[config.mk]
export PLATFORM = ihp-sg13g2
export DESIGN_NAME = fetch_issue_flat
export DESIGN_NICKNAME = d
export VERILOG_FILES = /design/src/rtl/fetch_issue_if.sv /design/src/rtl/fetch_issue.sv /design/src/flat_wrapper.sv
export SDC_FILE = /design/constraint.sdc
export NUM_CORES = 1
export LEC_CHECK = 0
export ABC_AREA = 0
export BUFFER_PORTS_ARGS = -buffer_cell sg13g2_buf_2
export CAP_MARGIN = 20
export CORE_MARGIN = 35
export CORE_UTILIZATION = 41
export DETAILED_ROUTE_END_ITERATION = 8
export PLACE_DENSITY = 0.71
export SLEW_MARGIN = 20
export SYNTH_ARGS = -nofsm -noshare
export SYNTH_HDL_FRONTEND = slang
export SYNTH_SLANG_ARGS = --single-unit
[constraint.sdc]
create_clock -name clk -period 1.8 [get_ports clk]
set_clock_uncertainty 0.15 [all_clocks]
set_input_delay 0.18 -clock clk [delete_from_list [all_inputs] [get_ports clk]]
set_output_delay 0.18 -clock clk [all_outputs]
set_load 0.02 [all_outputs]
[src/rtl/fetch_issue_if.sv]
// Fetch/issue bus: program-memory read port, decoder issue port and control-path redirect.
interface fetch_issue_if;
  logic       pm_rd;
  logic [7:0] pm_addr;
  logic [7:0] pm_data;
  logic       stall;
  logic       redirect;
  logic [7:0] redirect_addr;
  logic [7:0] opcode;
  logic [7:0] operand;
  logic       issue_valid;
  logic [7:0] pc_next;
  logic       illegal;

  modport master (
    output pm_rd, pm_addr, opcode, operand, issue_valid, pc_next, illegal,
    input  pm_data, stall, redirect, redirect_addr
  );

  modport slave (
    input  pm_rd, pm_addr, opcode, operand, issue_valid, pc_next, illegal,
    output pm_data, stall, redirect, redirect_addr
  );
endinterface

[src/rtl/fetch_issue.sv]
// Byte fetcher with 3-deep prefetch FIFO; issues 1/2-byte instructions, 3 cycles reset-to-first-issue.
// stall freezes the output slot and lets the FIFO fill; FETCH_ILLEGAL_TRAP_EN turns 1111_xxxx into NOP + illegal.
module fetch_issue #(
  parameter logic [7:0] PC_RST = 8'h00
) (
  input logic          clk,
  input logic          rst_n,
  fetch_issue_if.master bus
);

  logic [7:0] fifo [3];
  logic [7:0] fifo_nxt [3];
  logic [7:0] v [5];
  logic [1:0] occ;
  logic [1:0] occ_nxt;
  logic       inflight;
  logic       run;
  logic [7:0] fetch_pc;
  logic [7:0] head_pc;
  logic [7:0] opcode_q;
  logic [7:0] operand_q;
  logic [7:0] pc_next_q;
  logic       issue_valid_q;
  logic [2:0] avail;
  logic [2:0] len;
  logic [2:0] n;
  logic       two;
  logic       slot_free;
  logic       do_issue;
  logic       pm_rd_i;
  logic       trap;

  function automatic logic is_two(input logic [7:0] op);
    return (op == 8'h03) || (op == 8'h05) ||
           (op[7:3] == 5'b00001) || (op[7:3] == 5'b00110) || (op[7:3] == 5'b01011) ||
           (op[7] && op[3] && (op[6:4] != 3'b111));
  endfunction

  // Byte view: buffered bytes followed by the arriving read response (bypass).
  always_comb begin
    for (int i = 0; i < 5; i++) v[i] = 8'h00;
    for (int i = 0; i < 3; i++) if (2'(i) < occ) v[i] = fifo[i];
    if (inflight) v[occ] = bus.pm_data;
  end

  assign avail     = {1'b0, occ} + {2'b00, inflight};
  assign two       = is_two(v[0]);
  assign len       = two ? 3'd2 : 3'd1;
  assign slot_free = !issue_valid_q || !bus.stall;
  assign do_issue  = slot_free && (avail >= len);
  assign n         = do_issue ? len : 3'd0;
  assign occ_nxt   = 2'(avail - n);
  assign pm_rd_i   = run && (avail < 3'd3);

  always_comb begin
    for (int i = 0; i < 3; i++) fifo_nxt[i] = v[3'(i) + n];
  end

  always_ff @(posedge clk or negedge rst_n) begin
    if (!rst_n) begin
      for (int i = 0; i < 3; i++) fifo[i] <= 8'h00;
      occ           <= 2'd0;
      inflight      <= 1'b0;
      run           <= 1'b0;
      fetch_pc      <= PC_RST;
      head_pc       <= PC_RST;
      opcode_q      <= 8'h00;
      operand_q     <= 8'h00;
      pc_next_q     <= PC_RST;
      issue_valid_q <= 1'b0;
    end else begin
      run <= 1'b1;
      if (bus.redirect) begin
        occ           <= 2'd0;
        inflight      <= 1'b0;
        fetch_pc      <= bus.redirect_addr;
        head_pc       <= bus.redirect_addr;
        issue_valid_q <= 1'b0;
      end else begin
        fifo     <= fifo_nxt;
        occ      <= occ_nxt;
        inflight <= pm_rd_i;
        if (pm_rd_i) fetch_pc <= fetch_pc + 8'd1;
        if (do_issue) begin
          opcode_q      <= trap ? 8'h00 : v[0];
          operand_q     <= two ? v[1] : 8'h00;
          pc_next_q     <= head_pc + {5'b0, len};
          head_pc       <= head_pc + {5'b0, len};
          issue_valid_q <= 1'b1;
        end else if (slot_free) begin
          issue_valid_q <= 1'b0;
        end
      end
    end
  end

`ifdef FETCH_ILLEGAL_TRAP_EN
  logic illegal_q;
  assign trap = &v[0][7:4];

  always_ff @(posedge clk or negedge rst_n) begin
    if (!rst_n) illegal_q <= 1'b0;
    else        illegal_q <= !bus.redirect && do_issue && trap;
  end

  assign bus.illegal = illegal_q;
`else
  assign trap        = 1'b0;
  assign bus.illegal = 1'b0;
`endif

  assign bus.pm_rd       = pm_rd_i;
  assign bus.pm_addr     = fetch_pc;
  assign bus.opcode      = opcode_q;
  assign bus.operand     = operand_q;
  assign bus.pc_next     = pc_next_q;
  assign bus.issue_valid = issue_valid_q;

endmodule

[src/flat_wrapper.sv]
// flat-port wrapper written by rule: the top's interface ports become plain ports
module fetch_issue_flat 
#(
  parameter logic [7:0] PC_RST = 8'h00
)
  (clk, rst_n, bus_pm_rd, bus_pm_addr, bus_opcode, bus_operand, bus_issue_valid, bus_pc_next, bus_illegal, bus_pm_data, bus_stall, bus_redirect, bus_redirect_addr);
  fetch_issue_if bus_i ();
  input logic clk;
  input logic rst_n;
  output wire logic [$bits(bus_i.pm_rd)-1:0] bus_pm_rd;
  output wire logic [$bits(bus_i.pm_addr)-1:0] bus_pm_addr;
  output wire logic [$bits(bus_i.opcode)-1:0] bus_opcode;
  output wire logic [$bits(bus_i.operand)-1:0] bus_operand;
  output wire logic [$bits(bus_i.issue_valid)-1:0] bus_issue_valid;
  output wire logic [$bits(bus_i.pc_next)-1:0] bus_pc_next;
  output wire logic [$bits(bus_i.illegal)-1:0] bus_illegal;
  input wire logic [$bits(bus_i.pm_data)-1:0] bus_pm_data;
  input wire logic [$bits(bus_i.stall)-1:0] bus_stall;
  input wire logic [$bits(bus_i.redirect)-1:0] bus_redirect;
  input wire logic [$bits(bus_i.redirect_addr)-1:0] bus_redirect_addr;
  assign bus_pm_rd = bus_i.pm_rd;
  assign bus_pm_addr = bus_i.pm_addr;
  assign bus_opcode = bus_i.opcode;
  assign bus_operand = bus_i.operand;
  assign bus_issue_valid = bus_i.issue_valid;
  assign bus_pc_next = bus_i.pc_next;
  assign bus_illegal = bus_i.illegal;
  assign bus_i.pm_data = bus_pm_data;
  assign bus_i.stall = bus_stall;
  assign bus_i.redirect = bus_redirect;
  assign bus_i.redirect_addr = bus_redirect_addr;
  fetch_issue #(.PC_RST(PC_RST)) u_core (.clk(clk), .rst_n(rst_n), .bus(bus_i));
endmodule
[ihp-sg13g2_excerpts/config.mk]
# Some lines of ihp-sg13g2/config.mk
# A value set with ?= is a default, which the design's own settings replace.
export DONT_USE_CELLS += \
sg13g2_lgcp_1 \
sg13g2_sighold \
sg13g2_slgcp_1 \
sg13g2_dfrbp_2
export MIN_ROUTING_LAYER    ?= Metal2
export MAX_ROUTING_LAYER    ?= Metal5
[ihp-sg13g2_excerpts/tech.lef]
# Some lines of ihp-sg13g2/lef/sg13g2_tech.lef
LAYER Metal2
  TYPE ROUTING ;
  DIRECTION VERTICAL ;
  PITCH 0.48 ;
  WIDTH 0.20 ;
END Metal2
LAYER Metal3
  TYPE ROUTING ;
  DIRECTION HORIZONTAL ;
  PITCH 0.42 ;
  WIDTH 0.20 ;
END Metal3
LAYER Metal4
  TYPE ROUTING ;
  DIRECTION VERTICAL ;
  PITCH 0.48 ;
  WIDTH 0.20 ;
END Metal4
LAYER Metal5
  TYPE ROUTING ;
  DIRECTION HORIZONTAL ;
  PITCH 0.42 ;
  WIDTH 0.20 ;
END Metal5
# Some lines of ihp-sg13g2/lef/sg13g2_stdcell.lef
SITE CoreSite
  CLASS CORE ;
  SIZE 0.48 BY 3.78 ;
END CoreSite
[ihp-sg13g2_excerpts/setRC.tcl]
# Some lines of ihp-sg13g2/setRC.tcl
# kohm/um and pF/um, for estimates until the routed wires are extracted.
set_layer_rc -layer Metal2 -resistance 2.53519E-03 -capacitance 1.69121E-04
set_layer_rc -layer Metal3 -resistance 1.54329E-03 -capacitance 1.82832E-04
set_layer_rc -layer Metal4 -resistance 6.31424E-04 -capacitance 1.66454E-04
set_layer_rc -layer Metal5 -resistance 6.84051E-04 -capacitance 8.57431E-05
set_wire_rc -signal -resistance 2.07259E-03 -capacitance 1.73072E-04
set_wire_rc -clock -resistance 2.48603E-03 -capacitance 1.44812E-04
[ihp-sg13g2_excerpts/cells.lib]
/* Excerpt of the cell library that the flow read, with its values unchanged. It holds, for a
   selection of cell families, the type with the most total area after synthesis of the first run.
   Some cells of the worst setup path after layout of the first run are included. Delay tables are
   given for some arcs of that path, cut to the rows and columns near its slews and loads. Of an
   arc's conditions, only those that set its delay on the path are kept. Everything else is left
   out. */
/* ihp-sg13g2/lib/sg13g2_stdcell_typ_1p20V_25C.lib */
library (sg13g2_stdcell_typ_1p20V_25C) {
  delay_model : table_lookup;
  capacitive_load_unit (1,pf);
  leakage_power_unit : "1pW";
  time_unit : "1ns";
  voltage_unit : "1V";
  input_threshold_pct_fall : 50;
  input_threshold_pct_rise : 50;
  nom_temperature : 25;
  nom_voltage : 1.2;
  output_threshold_pct_fall : 50;
  output_threshold_pct_rise : 50;
  slew_lower_threshold_pct_fall : 20;
  slew_lower_threshold_pct_rise : 20;
  slew_upper_threshold_pct_fall : 80;
  slew_upper_threshold_pct_rise : 80;
  operating_conditions (sg13g2_stdcell_typ_1p20V_25C) {
    process : 1;
    temperature : 25;
    voltage : 1.2;
  }
  lu_table_template (TIMING_DELAY_7x7ds1) {
    variable_1 : input_net_transition;
    variable_2 : total_output_net_capacitance;
  }
  cell (sg13g2_a21o_1) {
    area : 12.7008;
    cell_leakage_power : 158.296;
    pin (X) {
      direction : "output";
      function : "((A1*A2)+B1)";
      max_capacitance : 0.3;
    }
    pin (A1) {
      direction : "input";
      capacitance : 0.00271758;
    }
    pin (A2) {
      direction : "input";
      capacitance : 0.00280734;
    }
    pin (B1) {
      direction : "input";
      capacitance : 0.00263163;
    }
  }
  cell (sg13g2_a221oi_1) {
    area : 14.5152;
    pin (Y) {
      direction : "output";
      function : "!((A1*A2)+(B1*B2)+C1)";
      max_capacitance : 0.3;
      timing () {
        related_pin : "B1";
        timing_sense : negative_unate;
        timing_type : combinational;
        when : "(A1 * !A2 * B2 * !C1)";
        cell_rise (TIMING_DELAY_7x7ds1) {
          index_1 ("0.0186, 0.0966, 0.174");
          index_2 ("0.001, 0.0234");
          values ( \
            "0.0954356, 0.296232", \
            "0.122105, 0.32595", \
            "0.141586, 0.351917" \
          );
        }
      }
    }
    pin (A1) {
      direction : "input";
      capacitance : 0.00296655;
    }
    pin (A2) {
      direction : "input";
      capacitance : 0.00300247;
    }
    pin (B1) {
      direction : "input";
      capacitance : 0.00292453;
    }
    pin (B2) {
      direction : "input";
      capacitance : 0.00302059;
    }
    pin (C1) {
      direction : "input";
      capacitance : 0.0028559;
    }
  }
  cell (sg13g2_buf_8) {
    area : 23.5872;
    pin (X) {
      direction : "output";
      function : "A";
      max_capacitance : 2.4;
      timing () {
        related_pin : "A";
        timing_sense : positive_unate;
        timing_type : combinational;
        cell_fall (TIMING_DELAY_7x7ds1) {
          index_1 ("0.0186, 0.0966, 0.174");
          index_2 ("0.001, 0.1872");
          values ( \
            "0.0630408, 0.128584", \
            "0.100198, 0.166951", \
            "0.124937, 0.193854" \
          );
        }
      }
    }
    pin (A) {
      direction : "input";
      capacitance : 0.00856578;
    }
  }
  cell (sg13g2_dfrbpq_1) {
    area : 48.9888;
    cell_leakage_power : 510.516;
    pin (Q) {
      direction : "output";
      function : "IQ";
      max_capacitance : 0.3;
      timing () {
        related_pin : "CLK";
        timing_sense : non_unate;
        timing_type : rising_edge;
        cell_fall (TIMING_DELAY_7x7ds1) {
          index_1 ("0.0186, 0.0966, 0.174");
          index_2 ("0.001, 0.0234, 0.039");
          values ( \
            "0.154285, 0.209118, 0.243731", \
            "0.191894, 0.246853, 0.281603", \
            "0.217177, 0.272107, 0.306819" \
          );
        }
      }
    }
    pin (CLK) {
      direction : "input";
      capacitance : 0.00276968;
    }
    pin (D) {
      direction : "input";
      capacitance : 0.00141962;
    }
    pin (RESET_B) {
      direction : "input";
      capacitance : 0.00508666;
    }
    ff (IQ,IQN) {
      clear : "RESET_B'";
      clocked_on : "CLK";
      next_state : "D";
    }
  }
  cell (sg13g2_mux2_1) {
    area : 18.144;
    cell_leakage_power : 246.339;
    pin (X) {
      direction : "output";
      function : "(!S*A0)+(S*A1)";
      max_capacitance : 0.3;
    }
    pin (A0) {
      direction : "input";
      capacitance : 0.00278055;
    }
    pin (A1) {
      direction : "input";
      capacitance : 0.00288461;
    }
    pin (S) {
      direction : "input";
      capacitance : 0.00505031;
    }
  }
  cell (sg13g2_nand3_1) {
    area : 9.072;
    pin (Y) {
      direction : "output";
      function : "!(A*B*C)";
      max_capacitance : 0.3;
      timing () {
        related_pin : "B";
        timing_sense : negative_unate;
        timing_type : combinational;
        cell_fall (TIMING_DELAY_7x7ds1) {
          index_1 ("0.0186, 0.0966");
          index_2 ("0.001, 0.0234");
          values ( \
            "0.0533148, 0.188643", \
            "0.0793009, 0.223065" \
          );
        }
      }
    }
    pin (A) {
      direction : "input";
      capacitance : 0.00287977;
    }
    pin (B) {
      direction : "input";
      capacitance : 0.00300949;
    }
    pin (C) {
      direction : "input";
      capacitance : 0.00297917;
    }
  }
  cell (sg13g2_or2_2) {
    area : 10.8864;
    pin (X) {
      direction : "output";
      function : "(A+B)";
      max_capacitance : 0.6;
      timing () {
        related_pin : "A";
        timing_sense : positive_unate;
        timing_type : combinational;
        cell_fall (TIMING_DELAY_7x7ds1) {
          index_1 ("0.0186, 0.0966, 0.174");
          index_2 ("0.001, 0.0468, 0.078");
          values ( \
            "0.120569, 0.199018, 0.236608", \
            "0.151225, 0.230196, 0.268125", \
            "0.174911, 0.254961, 0.293035" \
          );
        }
      }
    }
    pin (A) {
      direction : "input";
      capacitance : 0.00245609;
    }
    pin (B) {
      direction : "input";
      capacitance : 0.00228363;
    }
  }
}
# ---- Use of the excerpt's cells after synthesis of the first run
# lib_cell n area_um2
set synth_cell_usage {}
lappend synth_cell_usage {dfrbpq_1 69 3380.2}
lappend synth_cell_usage {mux2_1 25 453.6}
lappend synth_cell_usage {a21o_1 30 381.0}
lappend synth_cell_usage {a221oi_1 10 145.2}
lappend synth_cell_usage {buf_8 5 117.9}
lappend synth_cell_usage {nand3_1 9 81.6}
lappend synth_cell_usage {{types not in the excerpt (27)} 302 2871.5}
lappend synth_cell_usage {total 450 7431.1}

# ---- Slew, load and delay along the final worst setup path of the first run
# Loads are pin plus wire capacitance. Wire resistance can move a delay away from a plain table lookup.
dict set report layout_launch {
  path_kind {register -> register}
  launch_clock_arrival_ns 0.3290
}
# lib_cell arc edges wire_delay_in_ns input_slew_ns fanout output_load_pF cell_delay_ns t_out_ns
set layout_arcs {}
lappend layout_arcs {dfrbpq_1 {CLK to Q} {rise to fall} 0.0000 0.0336 2 0.0077 0.1779 0.5070}
lappend layout_arcs {or2_2 {A to X} {fall to fall} 0.0001 0.0326 4 0.0196 0.1579 0.6649}
lappend layout_arcs {buf_1 {A to X} {fall to fall} 0.0001 0.0560 2 0.0118 0.0953 0.7604}
lappend layout_arcs {o21ai_1 {A1 to Y} {fall to rise} 0.0001 0.0458 3 0.0175 0.1932 0.9537}
lappend layout_arcs {buf_1 {A to X} {rise to rise} 0.0003 0.2022 3 0.0169 0.1569 1.1109}
lappend layout_arcs {nand3_1 {B to Y} {rise to fall} 0.0002 0.0796 4 0.0160 0.1688 1.2798}
lappend layout_arcs {buf_1 {A to X} {fall to fall} 0.0002 0.1543 1 0.0055 0.1120 1.3920}
lappend layout_arcs {and4_2 {C to X} {fall to fall} 0.0001 0.0311 4 0.0260 0.1285 1.5206}
lappend layout_arcs {buf_8 {A to X} {fall to fall} 0.0002 0.0569 3 0.0180 0.0873 1.6081}
lappend layout_arcs {buf_8 {A to X} {fall to fall} 0.0003 0.0234 6 0.0255 0.0739 1.6823}
lappend layout_arcs {a221oi_1 {B1 to Y} {fall to rise} 0.0003 0.0248 1 0.0102 0.1804 1.8631}
lappend layout_arcs {a21o_1 {A2 to X} {rise to rise} 0.0002 0.1910 1 0.0034 0.1538 2.0171}
dict set report layout_capture {
  arrival_ns 2.0171
  required_time_ns 1.8676
  path_slack_ns -0.1496
}

==> impl_results.md, run 1 <==
* Status: complete, but fails checks
* Violated checks: max-fanout violations, negative setup slack
* Req. time, crit path at between 1.5 and 2 ns
* Worst-path fanout max at 6
* Cell Count, Final, Fillers Out at 663
* Setup ws final at -0.150 ns
* R2R Setup Slk at -0.15 ns
* Power Density at a little over 600 nW/um^2
* Mapped cell area at 7430 sq um
* Max_cap viols at 0
* Length of routed Metal4 wiring at slightly below 900 um
* Tcrit/Tclk final at 108%
* Worst Hold Depth at 4
* Synth Warn # at 1
* Fillers at between 900 and 1000
* Critical path endpoint category: flop
* Dpl hpwl at 13300 um
* Die H at 205 um
* Clock transition at path regs at ~0.04 ns
* Nets@finish at 674
* Distinct cells, synth at 33
* Number of global-route vias before repair at 4036
* R2R depth at 11
* Top_reg_cell synth: dfrbpq_1
* Post-Syn Nets at 470
* Reg-to-reg endpoint: u_core.fifo[19]
* Syn_area_per_cell at ~17 sq um
* Pre-CTS setup slack at -0.217 ns
* Slew headroom at 91.0%
* Area of the multi-input gates at 3580 sq um
* WL Metal2 at between 9000 and 10000 um
* Max-fanout violation count at 1
* Final Util at between 50% and 60%
* Iter 0 DRT Violations at 261
* Hold Crit Class: input pin to flop
* Worst skew pair latency at between 0.3 and 0.4 ns
* Port bufs at 53
* WL/cell at 27.0 um
* Final hold vios at 0
* TritonCTS buffer count at 17
* Endpoint, Worst Hold: u_core.fifo[7]
* Share of cells above drive strength 1 at 22.0%
* Area Growth Syn to Fin at 31.2%
* First-pass GRT wire length at 26600 um
* Worst Tran Pin Value at 0.227 ns
* Io pins at 55
* Max frequency at 0.513 GHz
* Initial antenna violation count at 0
* Startpoint types: flop
* Drt drc at 0
* GPL Wtd Cong at 0.503
* Cells after synthesis at 450
* Sequential area share after synthesis at approximately 45%
* FP Rows at 34
* H-tree Lvls at 4
* Initial Util at a little over two fifths
* Num tapcells at 0
* Register area at 3380 sq um
* Core area at 17300 sq um
* Final setup vio count at 58
* Final hold slack at 0.0152 ns
* Max clock buf depth at 2
* Grt ovf at 0
* All-Layer GR Usage at 5.47%
* Hold path start: bus_pm_data[7]
* Root Buffer Master: buf_4
* Metal3 WL at between 7000 and 8000 um
* Pins Over Slew Limit at 0
* Worst VDD drop at between 15 and 20 mV
* Worst reg2reg path startpoint: u_core.occ[0]
* Most frequent cells in the layout: 117 x buf_1, 76 x buf_2, 68 x dfrbpq_1
* Routed Antenna Nets at 0
* CTS Sinks at 69
* #FFs+latches synth at 69
* DRT Pass-1 Iters at 4
* CP arrival at 2.02 ns
* DIE AREA at 41900 sq um
* TNS Setup at -4.71 ns
* Unrepaired setup endpoints after global routing: yes
* Vias at 4086
* CTS tree: done
* Pin count of the biggest net entering global routing at 17
* Fin crit period at 1.95 ns
* Leading cell type in the layout, fill and taps excluded: buf_1
* Setup Crit Path Kind: flop to flop
* Vias/cell at 6.16
* ANT cells at 0
* Inst Count DP at between 500 and 600
* Drt total wl at between 15000 and 20000 um
* Lkg Pwr at 0.544 uW
* Die width at between 200 and 250 um
[cells in the mapped netlist (all sizes together) (9+ instances only)]
| library cell | count | share of area [%] |
|---|---|---|
| a21o | 30 | 5.1 |
| a21oi | 29 | 3.5 |
| a221oi | 10 | 2.0 |
| a22oi | 19 | 2.8 |
| and2 | 12 | 1.5 |
| buf | 42 | 6.9 |
| dfrbpq | 69 | 45 |
| inv | 17 | 1.2 |
| mux2 | 25 | 6.1 |
| nand2 | 42 | 4.2 |
| nand3 | 9 | 1.1 |
| nor2 | 33 | 3.2 |
| nor4 | 10 | 1.5 |
| o21ai | 40 | 4.9 |
| xnor2 | 12 | 2.3 |
| xor2 | 13 | 2.5 |
[metal layers]
metal,up-vias,part of all wire (%),GRT usage (%)
Metal5,-,0.27,0
Metal2,1862,54,14.3
Metal1,2045,-,-
Metal4,7,4.9,0
Metal3,172,41,8.19
[critical path, cell delays in order (launching register included)]
cell and delay [ns]:
dfrbpq_1 0.18, or2_2 0.16, buf_1 0.10, o21ai_1 0.19, buf_1 0.16, nand3_1 0.17, buf_1 0.11, and4_2 0.13
buf_8 0.09, buf_8 0.07, a221oi_1 0.18, a21o_1 0.15
[kinds of logic (layout without fill, tap and decap cells)]
| logic type | count (synthesis) | count (layout) | share of synthesized area, % |
|---|---|---|---|
| muxes | 25 | 25 | 6.10 |
| DFF | 69 | 69 | 45.5 |
| xor gates and xnor gates | 25 | 25 | 4.88 |
| AOI/OAI and AO/OA | 128 | 128 | 18.3 |
| other | 2 | 2 | 0.195 |
| and+or+nand+nor | 142 | 142 | 16.9 |
| buffers and inverters | 59 | 272 | 8.18 |
[power by group]
part	total [uW]	switching [uW]	internal (uW)
Sequential	2730	150	2580
Clock	1140	450	687
Combinational	2060	1030	1030
[layout make-up]
class / count / share of cell area (%)
clock buffer: 17 / 4.02
multi-input combinational: 320 / 36.7
inverter: 17 / 0.949
timing repair buffer: 227 / 22.9
clock inverter: 11 / 0.614
tie: 2 / 0.149
sequential: 69 / 34.7
[metrics by stage]
stage / power, uW / cell area (sq um)
finish: 5930 / 9750
global route: 6200 / 9750
CTS: 5770 / 9430
detailed placement: 4430 / 8440
global placement: 4390 / 8440
floorplan: 3890 / 7460
[flip-flops by register name, indices dropped and copies added, names as in the netlist]
name,cells
u_core.inflight,1
u_core.bus.issue_valid,1
u_core.bus.pm_addr,8
u_core.occ,2
u_core.bus.pc_next,8
u_core.head_pc,8
u_core.run,1
u_core.fifo,24
u_core.bus.opcode,8
u_core.bus.operand,8
[what timing repair did]
item,in CTS,in global routing
endpoints found under the hold margin,25,1
endpoints found under the setup margin,58,59
hold buffers,12,1
setup buffers,20,26
pin swaps,37,24
gates resized for setup,37,19
[worst max path at each step]
stage,from,slack (ns),to,depth (start not counted)
after global routing,u_core.occ[0],-0.22,u_core.head_pc[2],12
after floorplan,u_core.occ[1],-0.04,u_core.fifo[23],14
after global placement,u_core.inflight,-0.19,u_core.fifo[6],11
after CTS,u_core.occ[0],-0.07,u_core.fifo[2],11
after detailed placement,u_core.inflight,-0.22,u_core.fifo[4],11
final,u_core.occ[0],-0.15,u_core.fifo[19],11
No activity file was read; power rests on OpenSTA's default activity.
==> run 2, diff against run 1 <==
- CORE_UTILIZATION: 41 -> 53
- PLACE_DENSITY: 0.71 -> 0.86
- SETUP_SLACK_MARGIN: unset -> 0.15
==> impl_results.md, run 2 (synthesis gave the netlist of run 1 again) <==
* Port bufs at 53 (unchanged)
* Worst Hold Depth at 4 (unchanged)
* Design area at 9600 sq um (-1.6%)
* Die width at 188 um (-7.9%)
* Hold path start: bus_pm_data[3]
* Hold Crit Class: input pin to flop
* Leading cell type in the layout, fill and taps excluded: buf_1
* H-tree Lvls at 4 (unchanged)
* P_int at 4220 uW (-1.8%)
* Share of cells above drive strength 1 at 24.2% (+2.2 points)
* Routed Antenna Nets at 0 (unchanged)
* Lkg Pwr at 0.324 uW (-40%)
* R2R depth at 12 (+1)
* Pre-CTS setup slack at -0.0946 ns (+0.122 ns)
* Fin crit period at 2.04 ns (+0.0912 ns)
* Startpoint types: flop
* Number of global-route vias before repair at 4021 (-0.37%)
* Critical path origin: u_core.occ[1]
* Dpl hpwl at 13000 um (-2.5%)
* Worst Tran Pin Value at 0.377 ns (+0.150 ns)
* Pin count of the biggest net entering global routing at 17 (unchanged)
* ANT cells at 0 (unchanged)
* Tcrit/Tclk final at 113% (+5.1 points)
* CP arrival at 2.08 ns (+0.06 ns)
* CTS tree: done
* Power Density at 623 nW/um^2 (+2.5%)
* FP Rows at 30 (-12%)
* Status: complete, but fails checks
* Max-fanout violation count at 1 (unchanged)
* Inst Count DP at 571 (-1.7%)
* Net Sw Frac at 29.4% (+1.9 points)
* GPL Wtd Cong at 0.514 (+2.1%)
* Max frequency at 0.490 GHz (-4.5%)
* Pins Over Slew Limit at 0 (unchanged)
* Drt total wl at 20800 um (+16%)
* Core area at 13400 sq um (-22%)
* Violated checks: max-fanout violations, negative setup slack
* All-Layer GR Usage at 6.86% (+1.4 points)
* Initial antenna violation count at 0 (unchanged)
* Req. time, crit path at 1.84 ns (-0.03 ns)
* Critical path endpoint category: flop
* Area Growth Syn to Fin at 29.2%
* Worst VDD drop at 10.2 mV (-33%)
* CTS Sinks at 69 (unchanged)
* DRT Pass-1 Iters at 5 (+1)
* Clock network fraction of total power at 19.4% (+0.2 points)
* Max clock buf depth at 2 (unchanged)
* Comb pwr share at 34.5% (-0.2 points)
* Final setup vio count at 58 (unchanged)
* Cell Count, Final, Fillers Out at 644 (-2.9%)
* Endpoint, Worst Hold: u_core.fifo[3]
* Vias/cell at 7.00 (+14%)
* Final hold vios at 0 (unchanged)
* Clock transition at path regs at 0.04 ns (about the same)
* Iter 0 DRT Violations at 455 (+74%)
* Worst reg2reg path startpoint: u_core.occ[1]
* Num tapcells at 0 (unchanged)
* First-pass GRT wire length at 28300 um (+6.1%)
* Nets@finish at 655 (-2.8%)
* Initial Util at 55.5% (+12 points)
* Unrepaired setup endpoints after global routing: yes
* Psw at 1760 uW (+7.9%)
* Worst skew pair latency at 0.33 ns (about the same)
* Io pins at 55 (unchanged)
* Drt drc at 0 (unchanged)
* Most frequent cells in the layout: 92 x buf_1, 83 x buf_2, 68 x dfrbpq_1
* Slew headroom at 85.0% (-6.0 points)
* TritonCTS buffer count at 17 (unchanged)
* Root Buffer Master: buf_4
* Vias at 4511 (+10%)
* Setup ws final at -0.241 ns (-0.0912 ns)
* Post-placement cell area at 8400 sq um (-0.49%)
* Reg-to-reg endpoint: u_core.fifo[16]
* Worst-path fanout max at 8 (+2)
* Grt ovf at 0 (unchanged)
* WL/cell at 32.3 um (+20%)
* Setup Crit Path Kind: flop to flop
* R2R Setup Slk at -0.24 ns (-0.09 ns)
* Die H at 188 um (-7.9%)
* Biggest register: u_core.fifo
* Sequential power share at 46.1% (about the same)
* DIE AREA at 35500 sq um (-15%)
* Max reg flops at 24 (unchanged)
* Max_cap viols at 0 (unchanged)
[run 2: area by class of cell]
| type | instances | area, sq um |
|---|---|---|
| clock buffer | 17 | 392 |
| sequential | 69 | 3380 |
| tie | 2 | 14.5 |
| multi-input combinational | 320 | 3610 |
| timing repair buffer | 208 | 2050 |
| clock inverter | 11 | 59.9 |
| inverter | 17 | 92.5 |
| fill | 532 | 3790 |
[run 2: how the worst max path moves through the flow]
stage	end	slack, ns	cells after the start
floorplan	u_core.fifo[23]	-0.04	14
global placement	u_core.head_pc[7]	-0.05	10
detailed placement	u_core.fifo[8]	-0.09	10
CTS	u_core.fifo[8]	-0.05	10
global route	u_core.fifo[8]	-0.30	13
finish	u_core.fifo[16]	-0.24	12
[run 2: per-layer routing]
metal   part of all wire, %  global-route usage, %  up-vias  routed length, um
Metal1                    -                      -     2013                  -
Metal2                   46                   17.7     2063               9620
Metal3                   40                   10.1      416               8400
Metal4                   13                  0.374       19               2690
Metal5                 0.34                 0.0581        -                 71
[run 2: power by group through the flow]
stage	logic [uW]	registers (uW)	clock network (uW)
2_1_floorplan	1150	2820	0
3_3_place_gp	1570	2740	0
3_5_place_dp	1620	2750	0
4_1_cts	1740	2740	1140
5_1_grt	2170	2780	1240
6_report	2060	2760	1160
[run 2: metrics by stage]
| step | hold slack (ns) | power (uW) | utilization (%) | TNS (ns) |
|---|---|---|---|---|
| finish | 0.0308 | 5980 | 71.7 | -9.51 |
| global route | 0.0361 | 6190 | 71.7 | -12.37 |
| CTS | 0.00968 | 5620 | 68.9 | -1.13 |
| detailed placement | 0.134 | 4370 | 62.7 | -1.49 |
| global placement | 0.126 | 4310 | 62.7 | -0.164 |
| floorplan | 0.113 | 3970 | - | -0.319 |
[run 2: worst max-delay path, cell delays in order (launching register included)]
cell and delay (ns):
dfrbpq_1 0.18, or2_1 0.13, buf_2 0.13, mux2_1 0.18, buf_1 0.09, a21oi_1 0.04, a22oi_1 0.19, buf_1 0.13
and4_2 0.27, buf_8 0.12, nor2b_1 0.11, nor3_1 0.06, a22oi_1 0.12
[run 2: timing repair]
item,CTS,global route
resized for setup,20,36
endpoints found under the hold margin,23,0
setup endpoints to repair,62,63
pin swaps,16,23
hold buffers,12,0
setup buffers,13,20
==> run 3, diff against run 2 <==
- CORE_UTILIZATION: 53 -> 57
- PLACE_DENSITY: 0.86 -> 0.88
- TNS_END_PERCENT: unset -> 20
- clock period: 1.8 -> 2.7 ns (I/O delays scaled with it)
==> impl_results.md, run 3 (synthesis gave the netlist of run 1 again) <==
* Max_cap viols at 0 (unchanged)
* Io pins at 55 (unchanged)
* Final hold vios at 0 (unchanged)
* Vias at 3797 (-16%)
* Core area at 12500 sq um (-6.9%)
* Initial antenna violation count at 0 (unchanged)
* Slew headroom at 85.4% (+0.39 points)
* Initial Util at 59.6% (+4.1 points)
* Area Growth Syn to Fin at 12.2%
* ANT cells at 0 (unchanged)
* Lkg Pwr at 0.314 uW (-3.1%)
* Critical path endpoint category: flop
* FP Rows at 29 (-3.3%)
* Post_cts resized at 0 (-100%)
* Max reg flops at 24 (unchanged)
* Number of global-route vias before repair at 3734 (-7.1%)
* Unrepaired setup endpoints after global routing: no
* Die H at 184 um (-2.2%)
* Design area at 8340 sq um (-13%)
* Violated checks: max-fanout violations
* Die width at 184 um (-2.2%)
* Worst reg2reg path startpoint: u_core.occ[0]
* Post-placement cell area at 7760 sq um (-7.6%)
* Setup ws final at 0.344 ns (+0.585 ns)
* Max clock buf depth at 2 (unchanged)
* Max frequency at 0.424 GHz (-13%)
* Setup Crit Path Kind: flop to flop
* Vias/cell at 6.95 (-0.72%)
* Startpoint types: flop
* Status: complete, but fails checks
* Cell Count, Final, Fillers Out at 546 (-15%)
* TNS Setup at 0 ns (+9.51 ns)
* All-Layer GR Usage at 6.54% (-0.31 points)
* Reg-to-reg endpoint: u_core.fifo[21]
* Worst Tran Pin Value at 0.367 ns (-0.00983 ns)
* DIE AREA at 33900 sq um (-4.4%)
* Worst VDD drop at 7.75 mV (-24%)
* Most frequent cells in the layout: 69 x dfrbpq_1, 56 x buf_2, 46 x buf_1
* Pin count of the biggest net entering global routing at 17 (unchanged)
* Crit path to: u_core.fifo[21]
* CP arrival at 2.42 ns (+0.34 ns)
* Root Buffer Master: buf_4
* First-pass GRT wire length at 25300 um (-11%)
* Fin crit period at 2.36 ns (+0.315 ns)
* Inst Count DP at 510 (-11%)
* Share of cells above drive strength 1 at 14.1% (-10 points)
* CTS tree: done
* Worst skew pair latency at 0.33 ns (about the same)
* Routed Antenna Nets at 0 (unchanged)
* TritonCTS buffer count at 17 (unchanged)
* CTS Sinks at 69 (unchanged)
* WL/cell at 29.9 um (-7.3%)
* Final setup vio count at 0 (-100%)
* Dpl hpwl at 12400 um (-4.3%)
* Max-fanout violation count at 1 (unchanged)
* Worst-path fanout max at 8 (unchanged)
* Overall power at 3540 uW (-41%)
* Nets@finish at 557 (-15%)
* Grt ovf at 0 (unchanged)
* R2R Setup Slk at 0.34 ns (+0.58 ns)
* Critical path origin: u_core.occ[0]
* Port bufs at 53 (unchanged)
* Post-CTS setup buffer count at 0 (-13)
* Biggest register: u_core.fifo
* Clock transition at path regs at 0.03 ns (about the same)
* Iter 0 DRT Violations at 258 (-43%)
* GPL Wtd Cong at 0.494 (-3.8%)
* Num tapcells at 0 (unchanged)
* Pins Over Slew Limit at 0 (unchanged)
* Drt drc at 0 (unchanged)
* Drt total wl at 16300 um (-21%)
* H-tree Lvls at 4 (unchanged)
* Power Density at 425 nW/um^2 (-32%)
* R2R depth at 12 (unchanged)
* DRT Pass-1 Iters at 5 (unchanged)
* Pre-CTS setup slack at 0.448 ns (+0.543 ns)
* Leading cell type in the layout, fill and taps excluded: dfrbpq_1
* Hold Crit Class: input pin to flop
* Req. time, crit path at 2.76 ns (+0.92 ns)
* Tcrit/Tclk final at 87.3% (-26 points)
## run 3: cell types whose count changed in the layout (fill, tap and decap cells not counted), sizes merged
| cell | delta |
|---|---|
| buf | -94 |
| dlygate4sd3 | -4 |
## run 3: layout make-up
cell class | count | area (sq um)
clock buffers | 17 | 392
clock inverters | 11 | 59.9
fillers | 576 | 4130
inverters | 17 | 92.5
multi-input cells | 320 | 3430
flip-flops and latches | 69 | 3380
tie cells | 2 | 14.5
repair buffers | 110 | 973
## run 3: layer usage
layer   track usage, %  vias to the layer above  routed length [um]
Metal1               -                     1816                   -
Metal5               0                        -                  41
Metal2            15.9                     1749                7810
Metal4           0.425                        6                1340
Metal3            10.4                      226                7140
## run 3: worst min-delay path by stage
stage	startpoint	end	slack (ns)	cells after the start
3_3_place_gp	u_core.fifo[1]	u_core.fifo[1]	0.13	2
5_1_grt	rst_n	u_core.bus.pm_addr[7]	0.005	1
2_1_floorplan	u_core.fifo[1]	u_core.fifo[1]	0.11	2
3_5_place_dp	u_core.fifo[1]	u_core.fifo[1]	0.14	2
6_report	bus_pm_data[1]	u_core.fifo[1]	0.03	3
4_1_cts	rst_n	u_core.bus.pm_addr[5]	0.02	1
## run 3: report_power, final
group	internal [uW]	total [uW]	switching (uW)
clock	458	747	289
sequential	1720	1830	111
combinational	395	965	570
## run 3: critical path, stage by stage (launching register included)
cell	delay [ns]
dfrbpq_1	0.24
or2_1	0.17
buf_2	0.17
o21ai_1	0.17
buf_1	0.14
nor2_1	0.09
nand3_1	0.18
nand4_1	0.10
buf_1	0.17
and2_1	0.20
buf_1	0.20
a22oi_1	0.12
a21o_1	0.14
## run 3: repair_timing
action	CTS	global route
endpoints found under the hold margin	16	0
hold buffers	8	0
setup endpoints to repair	0	0
## run 3: metrics by stage
stage | utilization (%) | hold WS [ns]
2_1_floorplan | - | 0.113
3_3_place_gp | 62.2 | 0.128
3_5_place_dp | 62.2 | 0.136
4_1_cts | 66.9 | 0.0176
5_1_grt | 66.9 | 0.00513
6_report | 66.9 | 0.0312
